### src/rtl/oam_dma_engine.sv
// rtl/oam_dma_engine.sv - sprite attribute memory DMA engine, 1 byte/cycle while granted.
// Optional OAM_DMA_ECHO_REMAP_EN: pages E0..FF fetch from page-0x20.
module oam_dma_engine #(
    parameter logic [15:0] OAM_BASE     = 16'hFE00,
    parameter int          OAM_BYTES    = 160,
    parameter logic [15:0] DMA_REG_ADDR = 16'hFF46,
    parameter int          ADDR_W       = 16,
    parameter int          DATA_W       = 8
) (
    input  logic              i_clk,
    input  logic              i_reset,
    input  logic              i_reg_wr,
    input  logic [ADDR_W-1:0] i_reg_addr,
    input  logic [DATA_W-1:0] i_reg_wdata,
    output logic [DATA_W-1:0] o_reg_rdata,
    output logic              o_bus_req,
    input  logic              i_bus_gnt,
    output logic              o_rd_en,
    output logic [ADDR_W-1:0] o_rd_addr,
    input  logic [DATA_W-1:0] i_rd_data,
    output logic              o_wr_en,
    output logic [ADDR_W-1:0] o_wr_addr,
    output logic [DATA_W-1:0] o_wr_data,
    output logic              o_busy,
    output logic              o_done
);

    localparam int IDX_W = $clog2(OAM_BYTES + 1);

    typedef enum logic [2:0] {S_IDLE, S_REQ, S_XFER, S_DRAIN, S_DONE} state_t;

    state_t            r_state;
    logic [DATA_W-1:0] r_page;
    logic [DATA_W-1:0] r_reg_rdata;
    logic [IDX_W-1:0]  r_rd_idx;
    logic [IDX_W-1:0]  r_wr_idx;
    logic              r_pend;
    logic              r_hold_vld;
    logic [DATA_W-1:0] r_hold;
    logic              r_bus_req;
    logic              r_busy;
    logic              r_done;

    logic              w_start;
    logic              w_active;
    logic              w_rd;
    logic              w_wr;
    logic              w_last_rd;
    logic              w_last_wr;
    logic [DATA_W-1:0] w_src_page;

    assign w_start   = i_reg_wr && (i_reg_addr == DMA_REG_ADDR);
    assign w_active  = (r_state == S_XFER) || (r_state == S_DRAIN);
    assign w_rd      = (r_state == S_XFER) && i_bus_gnt;
    // r_pend and r_hold_vld are never both set: a held byte implies no read last cycle.
    assign w_wr      = w_active && i_bus_gnt && (r_pend || r_hold_vld);
    assign w_last_rd = w_rd && (r_rd_idx == IDX_W'(OAM_BYTES - 1));
    assign w_last_wr = w_wr && (r_wr_idx == IDX_W'(OAM_BYTES - 1));

`ifdef OAM_DMA_ECHO_REMAP_EN
    assign w_src_page = (r_page >= 8'hE0) ? (r_page - 8'h20) : r_page;
`else
    assign w_src_page = r_page;
`endif

    assign o_rd_en     = w_rd;
    assign o_rd_addr   = w_rd ? {w_src_page, 8'(r_rd_idx)} : '0;
    assign o_wr_en     = w_wr;
    assign o_wr_addr   = w_wr ? (OAM_BASE + ADDR_W'(r_wr_idx)) : '0;
    assign o_wr_data   = w_wr ? (r_hold_vld ? r_hold : i_rd_data) : '0;
    assign o_reg_rdata = r_reg_rdata;
    assign o_bus_req   = r_bus_req;
    assign o_busy      = r_busy;
    assign o_done      = r_done;

    always_ff @(posedge i_clk) begin
        if (i_reset) begin
            r_state     <= S_IDLE;
            r_page      <= '0;
            r_reg_rdata <= '0;
            r_rd_idx    <= '0;
            r_wr_idx    <= '0;
            r_pend      <= 1'b0;
            r_hold_vld  <= 1'b0;
            r_hold      <= '0;
            r_bus_req   <= 1'b0;
            r_busy      <= 1'b0;
            r_done      <= 1'b0;
        end else begin
            r_done <= 1'b0;
            if (w_rd) r_rd_idx <= r_rd_idx + IDX_W'(1);
            if (w_wr) r_wr_idx <= r_wr_idx + IDX_W'(1);
            if (w_active) begin
                if (i_bus_gnt) begin
                    r_pend <= w_rd;
                    if (w_wr) r_hold_vld <= 1'b0;
                end else if (r_pend) begin
                    r_hold     <= i_rd_data;
                    r_hold_vld <= 1'b1;
                    r_pend     <= 1'b0;
                end
            end
            case (r_state)
                S_IDLE:  ;
                S_REQ:   if (i_bus_gnt) r_state <= S_XFER;
                S_XFER:  if (w_last_rd) r_state <= S_DRAIN;
                S_DRAIN: if (w_last_wr) begin
                    r_state   <= S_DONE;
                    r_bus_req <= 1'b0;
                    r_busy    <= 1'b0;
                    r_done    <= 1'b1;
                end
                S_DONE:  r_state <= S_IDLE;
                default: r_state <= S_IDLE;
            endcase
            // A start overrides everything above, including a completing transfer.
            if (w_start) begin
                r_page      <= i_reg_wdata;
                r_reg_rdata <= i_reg_wdata;
                r_rd_idx    <= '0;
                r_wr_idx    <= '0;
                r_pend      <= 1'b0;
                r_hold_vld  <= 1'b0;
                r_bus_req   <= 1'b1;
                r_busy      <= 1'b1;
                r_done      <= 1'b0;
                r_state     <= (w_active || (r_state == S_REQ && i_bus_gnt)) ? S_XFER : S_REQ;
            end
        end
    end

endmodule

### config.mk
export PLATFORM = asap7
export DESIGN_NAME = oam_dma_engine
export DESIGN_NICKNAME = d
export VERILOG_FILES = /design/src/rtl/oam_dma_engine.sv
export SDC_FILE = /design/constraint.sdc
export NUM_CORES = 1
export LEC_CHECK = 0
export BUFFER_PORTS_ARGS = -buffer_cell BUFx4_ASAP7_75t_R
export CORE_MARGIN = 1.2
export CORE_UTILIZATION = 40
export CORNER = TC
export CTS_CLUSTER_DIAMETER = 5
export DETAILED_ROUTE_END_ITERATION = 16
export PLACE_DENSITY = 0.67
export SYNTH_ARGS = -nofsm -noshare
export SYNTH_HDL_FRONTEND = slang
export SYNTH_SLANG_ARGS = --single-unit
### constraint.sdc
# times in ps, capacitances in fF
create_clock -name i_clk -period 660 [get_ports i_clk]
set_clock_uncertainty 10 [all_clocks]
set_input_delay 99 -clock i_clk [delete_from_list [all_inputs] [get_ports i_clk]]
set_output_delay 99 -clock i_clk [all_outputs]
set_load 5 [all_outputs]
; ---- Word-level counts from Yosys, hierarchy flattened
; Cells that the tools add are included.
[classes]
addsub = 3
mul = 0
n_div = 0
n_lt_le_gt_ge = 0
eq_ne = 11
n_shift = 0
muxes = 18
n_bitwise = 2
n_reduce_logical = 20
[op_table]
columns = operator, n
row1 = 2-to-1 mux 16 bit, 2
row2 = "adder 8 x 1 -> 8 bit, second input constant", 2
row3 = "equality test 16 bit, second input constant", 1
row4 = "equality test 8 bit, second input constant", 2
row5 = 2-to-1 mux 8 bit, 2
row6 = 2-to-1 mux 3 bit, 4
row7 = case mux 3 bit (4 select lines), 1
row8 = "adder 10 x 9 -> 11 bit, first input constant", 1
row9 = "inequality test 3 bit, second input constant", 3
row10 = 2-to-1 mux 1 bit, 8
row11 = logical AND 1 bit, 7
row12 = "equality test 3 x 2 -> 1 bit, second input constant", 2
row13 = AND reduction 3 bit, 2
row14 = nonzero test 2 bit, 3
row15 = AND reduction 4 bit, 1
row16 = "equality test 3 x 1 -> 1 bit, second input constant", 1
row17 = logical NOT 3 bit, 1
row18 = logical OR 1 bit, 3
row19 = OR reduction 3 bit, 1
row20 = 2-to-1 mux 2 bit, 1
row21 = "inequality test 2 x 1 -> 1 bit, second input constant", 1
row22 = "inequality test 2 bit, second input constant", 1
row23 = inverter 1 bit, 2
row24 = AND reduction 2 bit, 1
row25 = OR reduction 2 bit, 1
[totals]
reg_bits = 39
latchBits = 0
ram_bits = 0
mem_bits_ro = 0
inputBits = 36
out_inout_bits = 53
elab_cells = 63
memories = 0

; ---- Logic depth before layout (Yosys ltp)
; Gate-level depths: netlist of run 1.
[depth]
word_depth = 8
mapped_depth = 8
depth_no_buf = 5

; ---- Least setup slack after synthesis of run 1
; Ideal clock, no wire load.
[synth_path]
path_kind = input to output
start = input i_bus_gnt
end = output o_wr_data[0]
arrival_ps = 284.4
t_required_ps = 551.0
path_slack_ps = 266.6
path_stages = 5
n_path_buf = 1
path_cell_list = INVx1 > OR4x1 > BUFx2 > INVx2 > OA211x2
[synth_via]
elab_chain_cells = 3
[synth_lines]
columns = element, line_no
row1 = start: declaration, 17  ; input logic i_bus_gnt,
row2 = logical AND 1 bit (2 in series), 56  ; assign w_wr = w_active && i_bus_gnt && (r_pend || r_hold_vld);
row3 = net o_wr_en, 21  ; output logic o_wr_en,
row4 = 2-to-1 mux 8 bit, 70  ; assign o_wr_data = w_wr ? (r_hold_vld ? r_hold : i_rd_data) : '0;
row5 = end: declaration, 23  ; output logic [DATA_W-1:0] o_wr_data,
; The timed path passes the listed nets, and every way through them passes these cells.

; ---- Final worst setup path of run 1
[layout_path]
start = input i_bus_gnt
end = output o_wr_data[1]
[layout_via]
elab_chain_cells = 3
[layout_lines]
columns = element, line_no
row1 = logical AND 1 bit (2 in series), 56
row2 = 2-to-1 mux 8 bit, 70
; Every way passes these cells.

==> key figures, run 1 <==
Setup path
  – Max Fanout on Critical Path: 16
  – Critical Path Start Type: input port
  – Req. time, crit path: around 550 ps
  – Worst EP arrival: approximately 370 ps
  – Setup CP Type: input port to primary output
  – Critical Path End Type: primary output

Finish
  – Filler Cells Inserted: between 400 and 500
  – Area of the multi-input gates: between 15 and 20 um^2
  – FF+latch area: 11.37 um^2
  – Ant. Diodes: 0
  – Nets: ~360
  – Layout cell share with drive strength beyond 1: 47.81%
  – Area Overhead vs Synth: 30.33%
  – Non-Filler Instances: roughly 380

Route
  – TritonRoute pass-1 iters: 2
  – Routed Antenna Nets: 0
  – M4 routed WL: approximately 94 um
  – DR WL/cell: ~1.7 um
  – Routed via count: approximately 2,400
  – M2 Wirelength: around 250 um
  – DR WL M3: 281 um
  – Iter 0 DRT Violations: between 70 and 80
  – DRC: 0
  – Final WL: around 670 um
  – Vias/cell: 6.250

Timing
  – Post-layout min period: 479.6 ps
  – Final Hold Viols: 0
  – Final setup margin: 180.4 ps
  – Final Cycle Share: about 73%
  – Final setup violation count: 0
  – Slew @ Worst Pin: roughly 130 ps
  – TNS Setup: 0 ps
  – Pins over their slew limit: 0
  – Highest clock rate: 2085 MHz
  – Slew margin rel.: 58.45%
  – Hold Slack: around 44 ps
  – Unrepaired setup endpoints after global routing: false

Synth
  – Synth unique cells: 32
  – Post-Syn Area: approximately 31 um^2
  – #FFs+latches synth: 39
  – Synth Instances: 250
  – Syn Area/Cell: around 0.13 um^2
  – Mapped Nets: roughly 290
  – Largest area contributor in the netlist: DFFHQNx1
  – Top area cells in the synthesized netlist: DFFHQNx1 36%, OA211x2 9.7%, AND3x1 7.2%
  – Synth Warn #: 1
  – Share of the synthesized area in the top cell type: between 30% and 40%
  – Register area share after synthesis: 36.23%

Clock tree
  – Clock transition at the registers of the reported paths: 38 ps
  – CTS sink cnt: 39
  – Clock Latency Late Sink: 55 ps
  – Post-cts resize count: 0
  – Clk buf depth: 2
  – Num CTS Buffers: 5
  – Post-CTS Setup Inserts: 0
  – Root buf cell: BUFx2
  – CTS tree: done
  – CTS Hold Bufs: 0
  – H-tree depth: 2

Die
  – Die area: 126.7 um^2
  – Row cnt: 32
  – Die height: between 10 and 15 um
  – Die Width: 11.26 um
  – Initial core utilization: 41.28%
  – Ports: 89
  – Core area: 76.05 um^2

Outcome
  – Outcome: complete, no violations

Pwr
  – Pwr Density: ~2900 mW/mm^2
  – Peak supply drop: about 0.00089 V
  – Total leakage power: 44.55 nW
  – Final Total Pwr: roughly 120 uW

Global routing
  – Vias in the first global route: ~2,300
  – Largest net degree at the start of global routing: 22
  – First-pass GRT wire length: roughly 1100 um
  – Total gr overflow: 0
  – GR Util All Layers: under 10%

Place
  – I/O Buffers: 87
  – Worst slack, placed: between 150 and 200 ps
  – HPWL Detailed: between 500 and 600 um
  – Gpl congestion: about 0.55
  – Dpl cells: approximately 380

Run
  – Max-cap viol count: 0

Min path
  – HP Class: input port to flip-flop
[logic make-up after synthesis]
| group | after synthesis | synth area share, % |
|---|---|---|
| buffers and inverters | 46 | 9.289 |
| and+or+nand+nor | 106 | 30.93 |
| DFF | 39 | 36.23 |
| AOI/OAI and AO/OA | 52 | 20.34 |
| other | 1 | 0.1393 |
| xor gates and xnor gates | 6 | 3.065 |
[cell usage after synthesis (all sizes together)]
cell type / number
XOR2: 6
AND4: 3
OR3: 9
OR2: 5
AOI22: 1
AND3: 26
AND5: 1
INV: 21
AO31: 1
OAI21: 7
OA21: 1
NAND2: 24
TIELO: 1
OA22: 1
OA31: 1
AOI221: 1
AO21: 9
AO211: 1
OR5: 2
NOR2: 21
AOI21: 2
AND2: 11
DFFHQN: 39
OA211: 26
OA221: 1
OR4: 4
BUF: 25
[cells in the final DEF, fill, tap and decap left out]
| master | instances |
|---|---|
| NAND2x1 | 23 |
| OR5x1 | 2 |
| OA221x2 | 1 |
| AO31x2 | 1 |
| BUFx2 | 5 |
| AOI22x1 | 1 |
| OA211x2 | 26 |
| OA22x2 | 1 |
| INVx1 | 20 |
| TIELOx1 | 1 |
| AO21x1 | 9 |
| NOR2x1 | 21 |
| BUFx10 | 1 |
| AND2x2 | 11 |
| AOI21x1 | 2 |
| OR2x2 | 5 |
| AOI221x1 | 1 |
| OR3x2 | 1 |
| INVx3 | 1 |
| OR4x1 | 4 |
| INVx2 | 1 |
| AND4x1 | 3 |
| OAI21x1 | 7 |
| BUFx4f | 1 |
| OA31x2 | 1 |
| XOR2x2 | 6 |
| OR3x1 | 8 |
| OA21x2 | 1 |
| AND5x2 | 1 |
| NAND2x2 | 1 |
| BUFx4 | 87 |
| AND3x1 | 26 |
| DFFHQNx1 | 39 |
| AO211x2 | 1 |
[routing by layer]
layer  share of wire (%)  GRT usage [%]
M7                     0              0
M6                     0              0
M5                   5.5          2.728
M4                    14          4.175
M3                    42          10.99
M2                    38          13.98
[cell type report]
cell class                      instances  share of cell area, %
Multi-Input combinational cell        164                  41.70
Sequential cell                        39                  27.80
Timing Repair Buffer                   87                  21.70
Tap cell                               64                  4.562
Inverter                               21                  2.281
Clock buffer                            7                  1.675
Clock inverter                          1                 0.1782
Tie cell                                1                 0.1069
[registers in the layout, indices dropped and copies added, names as in the netlist]
signal,cells
r_hold,8
r_state,3
o_done,1
r_wr_idx,8
o_busy,1
r_pend,1
r_rd_idx,8
r_hold_vld,1
o_reg_rdata,8
[through the flow]
stage | utilization, % | area, um^2
after global placement | 52.80 | 40.15
after floorplan | - | 31.39
after detailed placement | 52.80 | 40.15
after global routing | 53.80 | 40.91
final | 53.80 | 40.91
after CTS | 53.80 | 40.91
[final timing paths]
path / start / to / slack [ps] / cells after the start
hold / removal: i_reset / o_busy / 44 / 2
setup / recovery: i_bus_gnt / o_wr_data[1] / 180 / 6
hold reg to reg: o_busy / o_busy / 55 / 2
setup reg to reg: r_state[1] / r_rd_idx[0] / 320 / 5
[worst max-delay path: stages]
cell	delay, ps
BUFx4	31
INVx1	29
OR4x1	70
INVx2	47
OA211x2	54
BUFx4	32
[power by group]
| group | total [mW] | switching [mW] | internal, mW |
|---|---|---|---|
| sequential | 0.0693 | 0.000000200 | 0.0692 |
| combinational | 0.00855 | 0.00323 | 0.00529 |
| clock | 0.0410 | 0.0236 | 0.0174 |
(Power assumes the default switching activity.)
==> run 2, diff against run 1 <==
==> constraint.sdc (replaced) <==
# times in ps, capacitances in fF
create_clock -name i_clk -period 445 [get_ports i_clk]
set_clock_uncertainty 10 [all_clocks]
set_input_delay 66.75 -clock i_clk [delete_from_list [all_inputs] [get_ports i_clk]]
set_output_delay 66.75 -clock i_clk [all_outputs]
set_load 5 [all_outputs]
==> run 2 against run 1 <==
Critical endpoint is now o_rd_addr[6]. Clock power grew 70%. Highest routed layer unchanged. First-iteration DRC count fell by 50%. Sequential share of layout area fell by 0.18 points. Register-to-register slack lost 190 ps. Cell count unchanged. Flip-flop and latch count stayed put.
==> key figures, run 2 (same netlist as run 1, synthesis figures left out) <==
Outcome
  – Outcome: complete, no violations

Global routing
  – First-pass GRT wire length: 1035 um (-3.4%)
  – Vias in the first global route: 2,249 (-3.6%)
  – GR Util All Layers: 6.275% (-0.16 points)
  – Largest net degree at the start of global routing: 22 (unchanged)
  – Total gr overflow: 0 (unchanged)

Clock tree
  – Clock transition at the registers of the reported paths: 38 ps (about the same)
  – Clk buf depth: 2 (unchanged)
  – CTS tree: done
  – Clock Latency Late Sink: 53 ps (about the same)
  – CTS Hold Bufs: 0 (unchanged)
  – CTS sink cnt: 39 (unchanged)
  – Root buf cell: BUFx2
  – Post-CTS Setup Inserts: 0 (unchanged)
  – H-tree depth: 2 (unchanged)
  – Num CTS Buffers: 5 (unchanged)
  – Post-cts resize count: 0 (unchanged)

Place
  – HPWL Detailed: 502.1 um (-2.7%)
  – Gpl congestion: 0.5207 (-4.9%)
  – Placed cell area: 40.24 um^2 (+0.22%)
  – I/O Buffers: 87 (unchanged)
  – Dpl cells: 377 (+0.27%)
  – Worst slack, placed: 83.56 ps (-97.33 ps)

Setup path
  – FF-to-FF path depth: 5 (unchanged)
  – Worst EP arrival: 328 ps (-43 ps)
  – Max Fanout on Critical Path: 11 (-5)
  – Worst path slowest cell: DFFHQNx1
  – Critical Path Start Type: flip-flop
  – Req. time, crit path: 368 ps (-183 ps)
  – R2R setup slack: 127 ps (-193 ps)
  – Cell Chain, Critical Path: INVx1, AND3x1, NAND2x2, NOR2x1, BUFx4
  – Setup CP Type: flip-flop to primary output
  – Slowest stage delay, CP: 84 ps (+14 ps)
  – Critical Path End Type: primary output

Route
  – Routed Antenna Nets: 0 (unchanged)
  – Final WL: 646 um (-3.1%)
  – Routed via count: 2,364 (-1.5%)
  – DR WL/cell: 1.682 um (-3.1%)
  – Vias/cell: 6.156 (-1.5%)
  – DRC: 0 (unchanged)
  – TritonRoute pass-1 iters: 2 (unchanged)
  – Iter 0 DRT Violations: 39 (-50%)

Timing
  – Hold Slack: 11.99 ps (-31.76 ps)
  – Final Hold Viols: 0 (unchanged)
  – Final setup margin: 40.21 ps (-140.2 ps)
  – Final Cycle Share: between 90% and 100%
  – Unrepaired setup endpoints after global routing: false
  – Pins over their slew limit: 0 (unchanged)
  – Slew margin rel.: 58.68% (+0.23 points)
  – Highest clock rate: 2470 MHz
  – Final setup violation count: 0 (unchanged)
  – Slew @ Worst Pin: 132.2 ps (-0.7276 ps)
  – TNS Setup: 0 ps (unchanged)
  – Post-layout min period: approximately 400 ps

Min path
  – HP Class: input port to flip-flop
  – Worst hold path stage count: 2 (unchanged)

Pwr
  – Pwr Density: 4489 mW/mm^2 (+55%)
  – Clock network power share: 37.6% (+3.1 points)
  – Comb power frac: 6.9% (-0.3 points)
  – Switching Share: 21.40% (-1.2 points)
  – Total leakage power: 45.12 nW (+1.3%)
  – Peak supply drop: 0.001913 V (+110%)
  – Sequential power share: 55.6% (-2.7 points)
  – Cell-internal power: 145.2 uW (+58%)
  – Switch Pwr: 39.56 uW (+48%)

Die
  – Core area: 76.05 um^2 (unchanged)
  – Die Width: 11.26 um (unchanged)
  – Row cnt: 32 (unchanged)
  – Ports: 89 (unchanged)
  – Die height: 11.26 um (unchanged)
  – Die area: 126.7 um^2 (unchanged)
  – Initial core utilization: 41.28% (unchanged)

Finish
  – Design area: 41.17 um^2 (+0.64%)
  – Layout cell share with drive strength beyond 1: 48.13% (+0.31 points)
  – Ant. Diodes: 0 (unchanged)
  – Non-Filler Instances: 384 (unchanged)
  – Nets: 356 (+0.28%)
  – Most common cell after layout, fill and taps aside: BUFx4
  – Most frequent cells in the layout: 87 x BUFx4, 39 x DFFHQNx1, 26 x AND3x1, 26 x OA211x2, 22 x NAND2x1
  – Area Overhead vs Synth: 31.16%

Run
  – Max-cap viol count: 0 (unchanged)
## run 2: cell types whose count changed in the layout (fill, tap and decap cells not counted)
cell	delta
BUFx10	-1
BUFx24	+1
BUFx3	+1
BUFx4f	-1
NAND2x1	-1
NAND2x2	+1
## run 2: worst paths after layout
check             startpoint            to
setup / recovery  r_state[1]  o_rd_addr[6]
hold / removal       i_reset        o_busy
setup reg to reg  r_state[2]   r_wr_idx[7]
hold reg to reg       o_busy        o_busy
## run 2: worst max-delay path: cells and delay by family (launching register included)
family                 cells  cell delay (ps)
AND/OR/NAND/NOR            3              124
buffers and inverters      2               62
flip-flops                 1               84
## run 2: layer usage
| layer | routed length (um) | global-route usage (%) |
|---|---|---|
| M7 | 0 | 0 |
| M6 | 0 | 0 |
| M5 | 38 | 2.828 |
| M4 | 88 | 4.303 |
| M3 | 274 | 11.04 |
| M2 | 244 | 12.91 |
## run 2: power by group through the flow
stage                     Sequential, mW  Combinational (mW)  Clock [mW]
after floorplan                    0.107             0.00401           0
after global placement             0.107              0.0126           0
after detailed placement           0.107              0.0127           0
after CTS                          0.103              0.0127      0.0703
after global routing               0.103              0.0133      0.0734
final                              0.103              0.0127      0.0695
## run 2: layout make-up
type / instances / area (um^2)
fill: 398 / 34.88
inverter: 21 / 0.9331
tie: 1 / 0.04374
sequential: 39 / 11.37
timing repair buffer: 88 / 8.967
clock inverter: 1 / 0.07290
multi-input combinational: 164 / 17.12
clock buffer: 6 / 0.8019
tap: 64 / 1.866
## run 2: per-stage QoR
stage	power, mW	utilization (%)
final	0.1848	54.14
after global routing	0.1893	54.14
after CTS	0.1857	54.06
after detailed placement	0.1202	52.91
after global placement	0.1201	52.91
after floorplan	0.1115	-
